## config.mk

```make
export PLATFORM = asap7
export DESIGN_NAME = keccak_padder
export DESIGN_NICKNAME = d
export VERILOG_FILES = /design/src/rtl/keccak_padder_pkg.sv /design/src/rtl/keccak_pad_word.sv /design/src/rtl/keccak_padder.sv
export SDC_FILE = /design/constraint.sdc
export NUM_CORES = 1
export LEC_CHECK = 0
export BUFFER_PORTS_ARGS = -buffer_cell BUFx2_ASAP7_75t_R
export CAP_MARGIN = 20
export CORE_ASPECT_RATIO = 2
export CORE_MARGIN = 1.5
export CORE_UTILIZATION = 35
export CORNER = TC
export CTS_CLUSTER_SIZE = 40
export DETAILED_ROUTE_END_ITERATION = 12
export PLACE_DENSITY = 0.77
export SETUP_SLACK_MARGIN = 20.0
export SLEW_MARGIN = 20
export SYNTH_ARGS = -nofsm -noshare
export SYNTH_HDL_FRONTEND = slang
export SYNTH_SLANG_ARGS = --single-unit
export TNS_END_PERCENT = 5
```

## constraint.sdc

```tcl
# times in ps, capacitances in fF
create_clock -name Clock -period 490 [get_ports Clock]
set_clock_uncertainty 10 [all_clocks]
set_input_delay 73.5 -clock Clock [delete_from_list [all_inputs] [get_ports Clock]]
set_output_delay 73.5 -clock Clock [all_outputs]
set_load 1 [all_outputs]
```

## src/rtl/keccak_padder_pkg.sv

```systemverilog
`default_nettype none
// ============================================================================
// Package   : pkg_keccak
// Purpose   : Shared constants and types for the Keccak message padder.
//             Word width, rate, words-per-block and the pad byte values.
// Config    : KECCAK_PAD_SHA3_EN selects the SHA-3 domain pad byte (0x06)
//             instead of the original Keccak pad byte (0x01).
// Revision  : 1.0 - initial release
// ============================================================================
package pkg_keccak;

  localparam int IN_BUF_SIZE    = 64;
  localparam int RATE_BITS      = 1024;
  localparam int RATE_BYTES     = RATE_BITS / 8;
  localparam int WPB            = RATE_BITS / IN_BUF_SIZE;
  localparam int BYTES_PER_WORD = IN_BUF_SIZE / 8;

  // Width of the in-block word counter and of the byte-count field.
  localparam int CNT_W    = (WPB > 1) ? $clog2(WPB) : 1;
  localparam int NBYTES_W = $clog2(BYTES_PER_WORD) + 1;

`ifdef KECCAK_PAD_SHA3_EN
  localparam logic [7:0] PAD_FIRST_BYTE = 8'h06;
`else
  localparam logic [7:0] PAD_FIRST_BYTE = 8'h01;
`endif
  localparam logic [7:0] PAD_LAST_BYTE  = 8'h80;

  typedef enum logic [1:0] {
    ABSORB    = 2'd0,
    PAD       = 2'd1,
    WAIT_DONE = 2'd2
  } pad_state_t;

endpackage : pkg_keccak
`default_nettype wire

```

## src/rtl/keccak_pad_word.sv

```systemverilog
`default_nettype none
// ============================================================================
// Module    : keccak_pad_word
// Purpose   : Combinational byte mask and pad10*1 insertion for one word.
//             Bytes below byte_idx_i pass through, all others are zeroed.
//             Byte byte_idx_i receives the first pad byte when pad_start_i,
//             and the top byte is OR-ed with 0x80 when is_block_last_i.
// Ports     : word_i          - input word, little-endian bytes
//             byte_idx_i      - number of message bytes kept (0..BYTES_PER_WORD)
//             pad_start_i     - insert first pad byte at byte_idx_i
//             is_block_last_i - this word closes the rate block
//             word_o          - padded word
// Config    : pad byte value comes from pkg_keccak (KECCAK_PAD_SHA3_EN).
// Revision  : 1.0 - initial release
// ============================================================================
module keccak_pad_word
  import pkg_keccak::*;
(
  input  logic [IN_BUF_SIZE-1:0] word_i,
  input  logic [NBYTES_W-1:0]    byte_idx_i,
  input  logic                   pad_start_i,
  input  logic                   is_block_last_i,
  output logic [IN_BUF_SIZE-1:0] word_o
);

  always_comb begin
    word_o = '0;
    for (int k = 0; k < BYTES_PER_WORD; k++) begin
      if (NBYTES_W'(k) < byte_idx_i) begin
        word_o[k*8 +: 8] = word_i[k*8 +: 8];
      end else if ((NBYTES_W'(k) == byte_idx_i) && pad_start_i) begin
        word_o[k*8 +: 8] = PAD_FIRST_BYTE;
      end
    end
    // OR rather than overwrite: the first pad byte may share the top byte.
    if (is_block_last_i) begin
      word_o[IN_BUF_SIZE-1 -: 8] = word_o[IN_BUF_SIZE-1 -: 8] | PAD_LAST_BYTE;
    end
  end

endmodule : keccak_pad_word
`default_nettype wire

```

## src/rtl/keccak_padder.sv

```systemverilog
`default_nettype none
// ============================================================================
// Module    : keccak_padder
// Purpose   : Message-side front end of the Keccak-1024-rate datapath.
//             Passes message words through to keccak_buffer, applies pad10*1
//             at the rate boundary and raises Last_block once the final
//             padded block has been delivered.
// Ports     : Clock, Reset (sync, active-high)
//             Din/Din_valid/Din_last/Din_bytes/Din_ready - message stream in
//             Buffer_full, Ready - keccak_buffer full flag, permutation ready
//             Dout/Dout_valid - padded stream to keccak_buffer
//             Last_block      - final block delivered, held until released
// Config    : KECCAK_PAD_SHA3_EN - SHA-3 pad byte 0x06 (default 0x01).
// Revision  : 1.0 - initial release
// ============================================================================
module keccak_padder
  import pkg_keccak::*;
(
  input  logic                   Clock,
  input  logic                   Reset,
  input  logic [IN_BUF_SIZE-1:0] Din,
  input  logic                   Din_valid,
  input  logic                   Din_last,
  input  logic [NBYTES_W-1:0]    Din_bytes,
  output logic                   Din_ready,
  input  logic                   Buffer_full,
  input  logic                   Ready,
  output logic [IN_BUF_SIZE-1:0] Dout,
  output logic                   Dout_valid,
  output logic                   Last_block
);

  localparam logic [NBYTES_W-1:0] FULL_BYTES = NBYTES_W'(BYTES_PER_WORD);
  localparam logic [CNT_W-1:0]    CNT_LAST   = CNT_W'(WPB - 1);

  pad_state_t       state_q, state_d;
  logic [CNT_W-1:0] word_cnt_q, word_cnt_d;
  logic             pad_start_q, pad_start_d;
  logic             last_block_q, last_block_d;

  logic [NBYTES_W-1:0]    bytes_clamped;
  logic                   last_partial;
  logic                   cnt_at_end;
  logic [CNT_W-1:0]       cnt_next;
  logic [IN_BUF_SIZE-1:0] pw_word;
  logic [NBYTES_W-1:0]    pw_idx;
  logic                   pw_pad;
  logic                   pw_last;

  // Oversized byte counts behave as a full word.
  assign bytes_clamped = (Din_bytes > FULL_BYTES) ? FULL_BYTES : Din_bytes;
  assign last_partial  = Din_last && (bytes_clamped < FULL_BYTES);
  assign cnt_at_end    = (word_cnt_q == CNT_LAST);
  assign cnt_next      = cnt_at_end ? '0 : (word_cnt_q + CNT_W'(1));

  always_ff @(posedge Clock) begin
    if (Reset) begin
      state_q      <= ABSORB;
      word_cnt_q   <= '0;
      pad_start_q  <= 1'b0;
      last_block_q <= 1'b0;
    end else begin
      state_q      <= state_d;
      word_cnt_q   <= word_cnt_d;
      pad_start_q  <= pad_start_d;
      last_block_q <= last_block_d;
    end
  end

  always_comb begin
    state_d      = state_q;
    word_cnt_d   = word_cnt_q;
    pad_start_d  = pad_start_q;
    last_block_d = last_block_q;
    Din_ready    = 1'b0;
    Dout_valid   = 1'b0;
    pw_word      = Din;
    pw_idx       = FULL_BYTES;
    pw_pad       = 1'b0;
    pw_last      = 1'b0;

    unique case (state_q)
      ABSORB: begin
        Din_ready  = ~Buffer_full;
        Dout_valid = Din_valid;
        // A partial final word carries the first pad byte, and closes the
        // block itself when it lands in the last slot.
        if (last_partial) begin
          pw_idx  = bytes_clamped;
          pw_pad  = 1'b1;
          pw_last = cnt_at_end;
        end
        if (Din_valid && !Buffer_full) begin
          word_cnt_d = cnt_next;
          if (Din_last) begin
            if (last_partial) begin
              state_d      = cnt_at_end ? WAIT_DONE : PAD;
              last_block_d = cnt_at_end;
            end else begin
              // Full final word: pad byte goes into the next (PAD) word,
              // which may be a whole extra block.
              pad_start_d = 1'b1;
              state_d     = PAD;
            end
          end
        end
      end

      PAD: begin
        Dout_valid = 1'b1;
        pw_word    = '0;
        pw_idx     = '0;
        pw_pad     = pad_start_q;
        pw_last    = cnt_at_end;
        if (!Buffer_full) begin
          pad_start_d = 1'b0;
          word_cnt_d  = cnt_next;
          if (cnt_at_end) begin
            state_d      = WAIT_DONE;
            last_block_d = 1'b1;
          end
        end
      end

      WAIT_DONE: begin
        if (Ready && Buffer_full) begin
          state_d      = ABSORB;
          last_block_d = 1'b0;
          word_cnt_d   = '0;
        end
      end

      default: begin
        state_d = ABSORB;
      end
    endcase

    if (Reset) begin
      Din_ready  = 1'b0;
      Dout_valid = 1'b0;
    end
  end

  keccak_pad_word u_pad_word (
    .word_i          (pw_word),
    .byte_idx_i      (pw_idx),
    .pad_start_i     (pw_pad),
    .is_block_last_i (pw_last),
    .word_o          (Dout)
  );

  assign Last_block = last_block_q;

endmodule : keccak_padder
`default_nettype wire

```

======== Word level (Yosys, flattened, before mapping) ========
Cells that the tools add are included.
storage, ports and cells
  register bits ........................... 8
  output and inout port bits .............. 67
  input port bits ......................... 74
  logic and storage cells ................. 107
cells by class
  equal/unequal tests ..................... 17
  reduce and logical (&&, ||, !) cells .... 20
  $lt $le $gt $ge ......................... 10
  multiplexer cells ....................... 54
  add/subtract/negate cells ............... 1
  bitwise operators ....................... 1
operator list
  kind                                                count
  2-to-1 mux 8 bit                                    9
  2-to-1 mux 64 bit                                   1
  2-to-1 mux 4 bit                                    6
  2-to-1 mux 1 bit                                    23
  equality test 3 x 4 -> 1 bit, first input constant  4
  < comparator 3 x 4 -> 1 bit, first input constant   4
  2-to-1 mux 2 bit                                    7
  != test 2 bit, second input constant                7
  case mux 4 bit (3 select lines)                     1
  logical AND 1 bit                                   11
  AND reduction 5 bit                                 2
  equality test 2 x 4 -> 1 bit, first input constant  2
  < comparator 1 x 4 -> 1 bit, first input constant   2
  < comparator 2 x 4 -> 1 bit, first input constant   2
  case mux 1 bit (2 select lines)                     4
  case mux 4 bit (2 select lines)                     1
  AND reduction 7 bit                                 1
  case mux 2 bit (3 select lines)                     1
  adder 4 x 1 -> 4 bit, second input constant         1
  equality test 1 x 4 -> 1 bit, first input constant  1
  equality test 4 bit, second input constant          1
  > comparator 4 bit, second input constant           1
  zero test 4 bit                                     1
  < comparator 4 bit, second input constant           1
  9 further kinds                                     9

======== Longest topological paths before layout ========
Gate-level depths: netlist of run 1.
  word-level depth ........................ 11
  gate-level depth with buffers ........... 7
  mapped depth without buffers ............ 5

======== By module ========
A second synthesis of run 1 with hierarchy kept.
second synthesis, totals
  cell total of the unflattened synthesis .. 235
  area, all modules ....................... 22.701 um^2
modules (own cells, without submodules)
  module           area an instance (um^2)  cells an instance  times used  sequential area each (um^2)
  keccak_padder    14.113                   141                1           2.333
  keccak_pad_word  8.588                    94                 1           0.000

======== Worst setup path before layout of run 1 ========
Ideal clock, no wire load.
  path type ............................... in2out
  start point ............................. input port Din_bytes[3]
  end point ............................... output port Dout[40]
  data arrival time ....................... 212.0 ps
  path slack .............................. 194.4 ps
  stages .................................. 5
  buffers on the path ..................... 0
  required time ........................... 406.5 ps
  path through ............................ INVx1 AND4x2 NAND2x1 OA21x2 AO33x2
between the ends
  longest elaborated chain between the ends .. 10
  elaborated cells between the ends (all ways) .. 13
  those cells by class .................... 3 x order compare; 1 x eq/ne; 7 x mux; 2 x reduce/logical
ends and longest elaborated chain
  what                             line                   text
  from (decl)                      keccak_padder.sv:24    input logic [NBYTES_W-1:0] Din_bytes,
  > comparator 4 bit               keccak_padder.sv:51    assign bytes_clamped = (Din_bytes > FULL_BYTES) ? FULL_BYTES : Din_bytes;
  2-to-1 mux 4 bit (*)             keccak_padder.sv:51
  < comparator 4 bit               keccak_padder.sv:52    assign last_partial = Din_last && (bytes_clamped < FULL_BYTES);
  logical AND 1 bit                keccak_padder.sv:52
  2-to-1 mux 4 bit                 keccak_padder.sv:88    if (last_partial) begin
  case mux 4 bit (2 select lines)  keccak_padder.sv:82    unique case (state_q)
  equality test 3 x 4 -> 1 bit     keccak_pad_word.sv:31  end else if ((NBYTES_W'(k) == byte_idx_i) && pad_start_i) begin
  logical AND 1 bit                keccak_pad_word.sv:31
  2-to-1 mux 1 bit                 keccak_pad_word.sv:31
  2-to-1 mux 8 bit (*)             keccak_pad_word.sv:29  if (NBYTES_W'(k) < byte_idx_i) begin
  to (decl)                        keccak_padder.sv:28    output logic [IN_BUF_SIZE-1:0] Dout,
Every way passes the cells marked *; elsewhere a longest branch is shown, timed or not.

======== Worst setup path in the final report of run 1 ========
  start point ............................. register state_q[1]
  end point ............................... output port Dout[4]
between the ends
  longest elaborated chain between the ends .. 4
  elaborated cells between the ends (all ways) .. 6
  those cells by class .................... 1 x order compare; 1 x eq/ne; 3 x mux; 1 x reduce/logical
ends and longest elaborated chain
  what                                                                    line                   text
  from (decl)                                                             keccak_padder.sv:36    pad_state_t state_q, state_d;
  from (signal assigned)                                                  keccak_padder.sv:63    state_q <= state_d;
  equality test 2 x 1 -> 1 bit / zero test 2 bit (equally long branches)  keccak_padder.sv:82
  case mux 4 bit (2 select lines)                                         keccak_padder.sv:82
  < comparator 1 x 4 -> 1 bit                                             keccak_pad_word.sv:29
  2-to-1 mux 8 bit (*)                                                    keccak_pad_word.sv:29
Marked as above.

==> flow_summary.ini, run 1 <==
[status]
outcome = finished, final reports clean

[route]
num_vias = 1949
post-route-drc-count = 0
ant_nets = 0
totalWireLength_um = 638
initialDrtViolationCount = 33
wl_m3_um = 280
dr.pass1.iters = 4
wl_per_cell_um = 1.72
vias_per_cell = 5.25
wl_m2_um = 180
wl_m4_um = 111

[synthesis]
syn_inst = 165
synth_nets = 239
yosys_warnings = 1
synth_comb_area_leader = simple AND/OR/NAND/NOR gates
synth_compound_area_frac = 0.268
synth_fa_ha_area_frac = 0
synth_area_sq_um = 16.8
synth_seq_area_share = 0.139
avgSynthCellArea_sq_um = 0.102
ys_seq_elements = 8
synthXorXnorAreaFrac = 0
synth_cell_types = 29
synth-simple-area-share = 0.499

[worst_setup_path]
cp_data_arrival_time_ps = 347
crit_fanout = 15
crit_type = reg2out
rrSetupSlack_ps = 206
r2r-end = Last_block
end_kind = output port
cp.required_ps = 407
setup.worst_path.start_class = flip-flop
r2r_cells = 4
r2r-start = state_q[1]

[sta]
worstMarginPinSlew_ps = 113
layout_worst_path_cycle_share = 0.878
drv_slew = 0
post-route-min-period_ps = 430
clock.fmax_ghz = 2.33
hold_viol = 0
relSlewSlack = 0.647
setup_ws_ps = 60.0
finalSetupTns_ps = 0
finalSetupViolCount = 0
rsz0062_at_grt = false

[layout]
final_common_cell = BUFx2
syn_to_final_growth_pct = 69.6
layout-drive-gt1-share = 0.774
seq_area_sq_um = 2.33
antennaDiodeCount = 0
stdcell_count = 371
utilization = 0.620
layout.nets = 377
multiInputGateArea_sq_um = 12.9
nFillCells = 273
layout_common_cells = BUFx2, AND2x2, INVx1

[floorplan]
design.portCount = 141
coreArea_sq_um = 45.9
die-area_sq_um = 101
chipWidth_um = 7.90
die-height_um = 12.8
rows = 35
initial_core_util = 0.365

[grt]
grt_util_all_layers = 0.0739
grt_max_degree = 16
gr-total-overflow = 0
grt_pass1_vias = 1958
grt_pass1_wl_um = 963

[clock_tree]
cts_buffers = 3
cts_hold_buf = 0
clkTransAtPathRegs_ps = 16
post_cts_resized = 0
clk_path_buf_depth = 2
post-cts-setup-buffers = 0
cts-root-buf = BUFx2
cts_tree = done
cts_htree_levels = 1
clkLatencyLatePin_ps = 38
clock_sinks = 8

[hold_path]
hold_end = Last_block
hp-class = reg2reg
hold_path_depth = 1
hold_start = Last_block

[power_and_ir_drop]
power-per-cell-area_nw_per_um2 = 3340
ir_drop_mv = 1.01
leakage_nw = 24.5

[placed_design]
dp_hpwl_um = 586
place_ws_ps = 107
gp_congestion = 0.531
port_buffers = 140
placed_cells = 368

[flow_run]
maxCapViolCount = 0
==> layout make-up <==
class / count / area share
Sequential cell: 8 / 0.0820
Tap cell: 70 / 0.0717
Multi-Input combinational cell: 134 / 0.452
Timing Repair Buffer: 140 / 0.359
Inverter: 16 / 0.0282
Clock buffer: 3 / 0.00768
==> logic make-up after synthesis <==
kind of cell | count (synthesis)
buffers and inverters | 23
DFF | 8
AOI/OAI and AO/OA | 40
and+or+nand+nor | 94
==> worst max path at each step <==
stage | start | endpoint | slack, ps | cells after the start
2_1_floorplan | Din_bytes[3] | Dout[40] | 194 | 5
3_3_place_gp | state_q[1] | Dout[40] | 111 | 5
3_5_place_dp | state_q[1] | Dout[40] | 107 | 5
4_1_cts | state_q[1] | Dout[40] | 62 | 5
5_1_grt | state_q[1] | Dout[4] | 44 | 5
6_report | state_q[1] | Dout[4] | 60 | 5
==> Yosys cell counts <==
| cell | count | share of area |
|---|---|---|
| INVx8 | 1 | 0.0087 |
| OAI21x1 | 2 | 0.014 |
| AO33x2 | 1 | 0.0087 |
| NOR2x1 | 4 | 0.021 |
| BUFx12f | 1 | 0.016 |
| BUFx6f | 1 | 0.0087 |
| AOI21x1 | 3 | 0.021 |
| AO32x1 | 2 | 0.014 |
| NAND2x1 | 9 | 0.047 |
| AND4x1 | 1 | 0.0061 |
| AND4x2 | 2 | 0.014 |
| OA21x2 | 9 | 0.055 |
| OR3x1 | 3 | 0.016 |
| OA33x2 | 1 | 0.0087 |
| OR4x1 | 1 | 0.0061 |
| AO221x2 | 1 | 0.0096 |
| OA211x2 | 4 | 0.028 |
| AOI211x1 | 2 | 0.021 |
| AND3x1 | 7 | 0.036 |
| AO21x1 | 10 | 0.052 |
| OR2x2 | 3 | 0.016 |
| NOR2x2 | 1 | 0.0087 |
| INVx1 | 15 | 0.039 |
| BUFx3 | 1 | 0.0052 |
| DFFHQNx1 | 8 | 0.14 |
| BUFx2 | 4 | 0.017 |
| AO21x2 | 4 | 0.024 |
| AOI221x1 | 1 | 0.012 |
| AND2x2 | 63 | 0.33 |
==> power by group <==
group          internal [mW]  switching [mW]  leakage [nW]  total, mW
Clock                0.00626         0.00663         0.205     0.0129
Sequential            0.0204         0.00128          1.77     0.0216
Combinational         0.0369          0.0236          22.5     0.0605
Total                 0.0635          0.0315          24.5     0.0950
==> metrics by stage <==
step	instance area [sq um]	hold slack (ps)	total power [mW]
global route	28.5	50.1	0.0995
global placement	28.2	48.4	0.0830
detailed placement	28.2	49.0	0.0835
finish	28.5	48.0	0.0950
CTS	28.5	48.9	0.0962
floorplan	16.8	46.4	0.0559
==> state kept, by name, summed over array words and instances (netlist names) <==
name         count
state_q          2
pad_start_q      1
word_cnt_q       4
Last_block       1
==> critical path, cell delays in order, from the launching register on <==
cell and delay, ps:
DFFHQNx1 85, INVx1 52, AO21x1 64, AO21x1 54
AND2x2 31, BUFx2 20
==> routing by layer <==
layer	track usage	vias up	part of all wire
M4	0.0334	75	0.17
M3	0.150	171	0.44
M5	0.0406	0	0.10
M1	-	822	-
M7	0	-	0
M6	0	0	0
M2	0.137	881	0.28
No activity file was read; power rests on OpenSTA's default activity.
==> inputs of run 2 (changes only) <==
--- a/config.mk
+++ b/config.mk
@@ -14,6 +14,7 @@
 export CTS_CLUSTER_SIZE = 40
 export DETAILED_ROUTE_END_ITERATION = 12
 export PLACE_DENSITY = 0.77
+export RECOVER_POWER = 25
 export SETUP_SLACK_MARGIN = 20.0
 export SLEW_MARGIN = 20
 export SYNTH_ARGS = -nofsm -noshare
==> run 2 against run 1 <==
Against the previous run: register-to-register slack about the same; power about the same; non-clock buffer count unchanged; clock power about the same; first-iteration DRC count unchanged; critical path type unchanged; cell count unchanged; largest cell class unchanged; worst setup slack about the same.
==> flow_summary.ini, run 2 (same netlist as run 1, synthesis figures left out) <==
[status]
outcome = finished, final reports clean

[grt]
grt_pass1_wl_um = 963
gr-total-overflow = 0
grt_max_degree = 16
grt_util_all_layers = 0.0739
grt_pass1_vias = 1958

[placed_design]
gp_congestion = 0.531
port_buffers = 140
dp_hpwl_um = 586

[floorplan]
die-height_um = 12.8
coreArea_sq_um = 45.9
design.portCount = 141
rows = 35
chipWidth_um = 7.90
die-area_sq_um = 101
initial_core_util = 0.365

[clock_tree]
clkTransAtPathRegs_ps = 16
clock_sinks = 8
cts_hold_buf = 0
clkLatencyLatePin_ps = 38
clk_path_buf_depth = 2
post_cts_resized = 0
cts_htree_levels = 1
cts-root-buf = BUFx2
cts_buffers = 3
cts_tree = done
post-cts-setup-buffers = 0

[layout]
reg_top3 = word_cnt_q x4, state_q x2
utilization = 0.619
layout-drive-gt1-share = 0.771
final_common_cell = BUFx2
regMostFlops = word_cnt_q
layout_common_cells = BUFx2, AND2x2, INVx1
layout.nets = 377
antennaDiodeCount = 0
syn_to_final_growth_pct = 69.5
largest_reg_flops = 4

[route]
initialDrtViolationCount = 33
totalWireLength_um = 639
wl_per_cell_um = 1.72
dr.pass1.iters = 4
wl_m3_um = 281
vias_per_cell = 5.27
num_vias = 1957
wl_m4_um = 112
post-route-drc-count = 0
ant_nets = 0
top_layer_used = M5
wl_m2_um = 180

[worst_setup_path]
crit_family = compound AO/OA/AOI/OAI gates
crit_slowest_cell = DFFHQNx1
r2r-start = state_q[1]
cp_data_arrival_time_ps = 346
cpMostUsedCell = AO21x1
end_kind = output port
crit_fanout = 15
crit_chain = INVx1, AO21x1, AO21x1, AND2x2, BUFx2
cp.required_ps = 407
cp-startpoint = state_q[1]
crit_type = reg2out
crit_buf_inv = 2
slowest_delay_ps = 84
setup.worst_path.start_class = flip-flop

[power_and_ir_drop]
p_switching_uw = 31.5
clkPwrFrac = 0.136
leakage_nw = 24.5
swShare = 0.332
combPwrFrac = 0.636
power.internal_uw = 63.4
power-per-cell-area_nw_per_um2 = 3340
ir_drop_mv = 1.01
p_seq_frac = 0.228

[sta]
drv_slew = 0
finalSetupViolCount = 0
rsz0062_at_grt = false
post-route-min-period_ps = 430
relSlewSlack = 0.648
clock.fmax_ghz = 2.33
worstMarginPinSlew_ps = 113
finalSetupTns_ps = 0
layout_worst_path_cycle_share = 0.877
holdWs_ps = 48.0
hold_viol = 0

[flow_run]
maxCapViolCount = 0

[hold_path]
hp-class = reg2reg
hold_start = Last_block
run 2: stage by stage:
step                      std cells  total power, mW  setup WS [ps]  area (sq um)
after global routing            371           0.0995           44.0          28.4
after detailed placement        368           0.0835            107          28.2
after CTS                       371           0.0962           62.4          28.5
after floorplan                 165           0.0559            194          16.8
after global placement          368           0.0830            111          28.2
final                           371           0.0950           60.0          28.4
run 2: cell type report:
class	instances	area, sq um
Fill cell	272	17.5
Multi-Input combinational cell	134	12.8
Clock buffer	3	0.219
Timing Repair Buffer	140	10.2
Inverter	16	0.802
Sequential cell	8	2.33
Tap cell	70	2.04
run 2: worst paths after layout:
| path | end | slack (ps) | cells after the start |
|---|---|---|---|
| min reg2reg | Last_block | 48 | 1 |
| min | Last_block | 48 | 1 |
| max | Dout[4] | 60 | 5 |
| max reg2reg | Last_block | 206 | 4 |
run 2: metal layers:
metal	track usage	vias to the layer above
M5	0.0406	0
M4	0.0334	75
M2	0.137	889
M6	0	0
M3	0.150	171
M1	-	822
M7	0	-
run 2: power by group through the flow:
stage	combinational, mW	sequential, mW	clock, mW
floorplan	0.0342	0.0217	0
global placement	0.0608	0.0222	0
detailed placement	0.0612	0.0223	0
CTS	0.0613	0.0216	0.0133
global route	0.0638	0.0217	0.0140
finish	0.0605	0.0216	0.0129
==> inputs of run 3 (changes only) <==
--- a/config.mk
+++ b/config.mk
@@ -5,6 +5,7 @@
 export SDC_FILE = /design/constraint.sdc
 export NUM_CORES = 1
 export LEC_CHECK = 0
+export ABC_AREA = 1
 export BUFFER_PORTS_ARGS = -buffer_cell BUFx2_ASAP7_75t_R
 export CAP_MARGIN = 20
 export CORE_ASPECT_RATIO = 2
@@ -13,7 +14,7 @@
 export CORNER = TC
 export CTS_CLUSTER_SIZE = 40
 export DETAILED_ROUTE_END_ITERATION = 12
-export PLACE_DENSITY = 0.77
+export PLACE_DENSITY = 0.72
 export RECOVER_POWER = 25
 export SETUP_SLACK_MARGIN = 20.0
 export SLEW_MARGIN = 20
==> run 3 against run 2 <==
Against the previous run: utilization down 5.8 points; worst setup slack lost 15 ps; synthesized cell count increased by 33%; sequential power rose by 6%; flip-flop and latch count is the same; maximum frequency decreased by 3.4%; sequential share of layout area fell by 1.1 points; global-route usage fell by 0.52 points; first-iteration DRC count fell by 70%; power increased by 26%; clock power increased by 39%; count of clock-buffer cells in the layout unchanged; largest cell class unchanged; highest routed layer unchanged.
==> flow_summary.ini, run 3 <==
[status]
outcome = finished, final reports clean

[worst_setup_path]
cp.required_ps = 407
slowest_delay_ps = 88
crit_family = compound AO/OA/AOI/OAI gates
cp_data_arrival_time_ps = 362
setup.worst_path.start_class = flip-flop
crit_fanout = 22
r2r-end = state_q[1]
crit_type = reg2out
r2r-start = state_q[0]
crit_chain = AO21x1, BUFx2, AOI21x1, NOR2x1, BUFx2
end_kind = output port
crit_buf_inv = 2
cpMostUsedCell = BUFx2
crit_slowest_cell = DFFHQNx1
r2r_cells = 7
rrSetupSlack_ps = 204

[hold_path]
hold_start = Reset
hp-class = in2reg
hold_path_depth = 2
hold_end = state_q[1]

[clock_tree]
cts_hold_buf = 0
cts-root-buf = BUFx4
post-cts-setup-buffers = 0
post_cts_resized = 0
cts_tree = done
clock_sinks = 8
clk_path_buf_depth = 2
cts_buffers = 3
clkTransAtPathRegs_ps = 14
clkLatencyLatePin_ps = 47
cts_htree_levels = 1

[sta]
post-route-min-period_ps = 445
worstMarginPinSlew_ps = 98.0
clock.fmax_ghz = 2.25
layout_worst_path_cycle_share = 0.909
finalSetupViolCount = 0
hold_viol = 0
setup_ws_ps = 44.8
rsz0062_at_grt = false
relSlewSlack = 0.694
finalSetupTns_ps = 0
drv_slew = 0

[synthesis]
synth_area_sq_um = 20.9
avgSynthCellArea_sq_um = 0.0949
yosys_warnings = 1
synth_top_cell_by_area = NOR2x1
synthTopCellsByArea = NOR2x1, DFFHQNx1, NAND2x1
synthArstFlopShare = 0
synth_flop_cell = DFFHQNx1
syn_inst = 220
ys_top_cells_by_count = INVx1, NOR2x1, NAND2x1
ys_seq_elements = 8
yosys.area.top_type_share = 0.176
synth_cell_types = 23
yosysMostFrequentCell = INVx1
synth_seq_area_share = 0.112
synth_nets = 294

[route]
wl_per_cell_um = 1.55
post-route-drc-count = 0
num_vias = 2181
wl_m3_um = 270
vias_per_cell = 4.99
ant_nets = 0
wl_m2_um = 242
dr.pass1.iters = 2
wl_m4_um = 121
initialDrtViolationCount = 10
totalWireLength_um = 676

[grt]
busiest_layer = M2
grt_max_degree = 23
grt_pass1_vias = 2208
globalRoutem2Util = 0.141
gr-total-overflow = 0
use_m3 = 0.117
grt_pass1_wl_um = 1060
grt_util_all_layers = 0.0687
m4_usage = 0.0575

[power_and_ir_drop]
power.internal_uw = 72.1
leakage_nw = 25.8
power_uw = 120
clkPwrFrac = 0.149
combPwrFrac = 0.661
swShare = 0.399
p_switching_uw = 48.0
ir_drop_mv = 1.84
p_seq_frac = 0.190
power-per-cell-area_nw_per_um2 = 3670

[layout]
final_common_cell = BUFx2
utilization = 0.562
reg_top3 = word_cnt_q x4, state_q x2
largest_reg_flops = 4
stdcell_count = 437
antennaDiodeCount = 0
nFillCells = 344
layout.nets = 433
layout_common_cells = BUFx2, INVx1, NOR2x1
layout-drive-gt1-share = 0.521
regMostFlops = word_cnt_q
syn_to_final_growth_pct = 56.9

[floorplan]
design.portCount = 141
coreArea_sq_um = 58.3
rows = 40
die-height_um = 13.9
die-area_sq_um = 118
initial_core_util = 0.358
chipWidth_um = 8.46

[flow_run]
maxCapViolCount = 0

[placed_design]
place_ws_ps = 93.9
gp_congestion = 0.576
placed_cells = 434
dp_hpwl_um = 621
port_buffers = 140
## run 3: changes by cell type after synthesis, sizes merged, moves of 4 or more
cell / change
AND3: -4
OA21: +6
NAND2: +19
OA211: -4
INV: +34
NAND3: +4
AOI21: +12
AND2: -44
NOR2: +40
## run 3: kinds of logic (layout without fill, tap and decap cells)
group | count (synthesis) | in the layout | synth area share
compound gates | 49 | 49 | 0.248
buf+inv | 58 | 195 | 0.154
flops | 8 | 8 | 0.112
simple gates | 105 | 105 | 0.486
## run 3: power by group through the flow
stage                     Clock (mW)  Sequential, mW  Combinational, mW
after floorplan                    0          0.0225             0.0516
after global placement             0          0.0233             0.0801
after detailed placement           0          0.0234             0.0807
after CTS                     0.0181          0.0228             0.0810
after global routing          0.0189          0.0229             0.0840
final                         0.0179          0.0228             0.0794
## run 3: area by class of cell
class / count / area [sq um] / area share
inverter: 50 / 2.22 / 0.0676
multi-input combinational: 154 / 15.2 / 0.464
clock buffer: 3 / 0.306 / 0.00935
tap: 80 / 2.33 / 0.0712
timing repair buffer: 142 / 10.4 / 0.316
sequential: 8 / 2.33 / 0.0712
## run 3: worst max path at each step
stage | start | to | cells after the start
6_report | state_q[0] | Dout[49] | 5
5_1_grt | state_q[0] | Dout[0] | 8
4_1_cts | state_q[0] | Dout[49] | 5
3_5_place_dp | Din_bytes[3] | Dout[49] | 8
3_3_place_gp | Din_bytes[3] | Dout[55] | 8
2_1_floorplan | Din_last | Dout[0] | 9
## run 3: stage by stage
stage                     cell area, sq um  hold slack [ps]
after floorplan                       20.9             54.8
after global placement                32.6             54.9
after detailed placement              32.6             55.1
after CTS                             32.9             40.3
after global routing                  32.8             41.2
final                                 32.8             39.7
## run 3: routing by layer
metal | vias up | part of all wire
M1 | 941 | -
M2 | 1021 | 0.36
M3 | 173 | 0.40
M4 | 46 | 0.18
M5 | 0 | 0.061
M6 | 0 | 0
M7 | - | 0
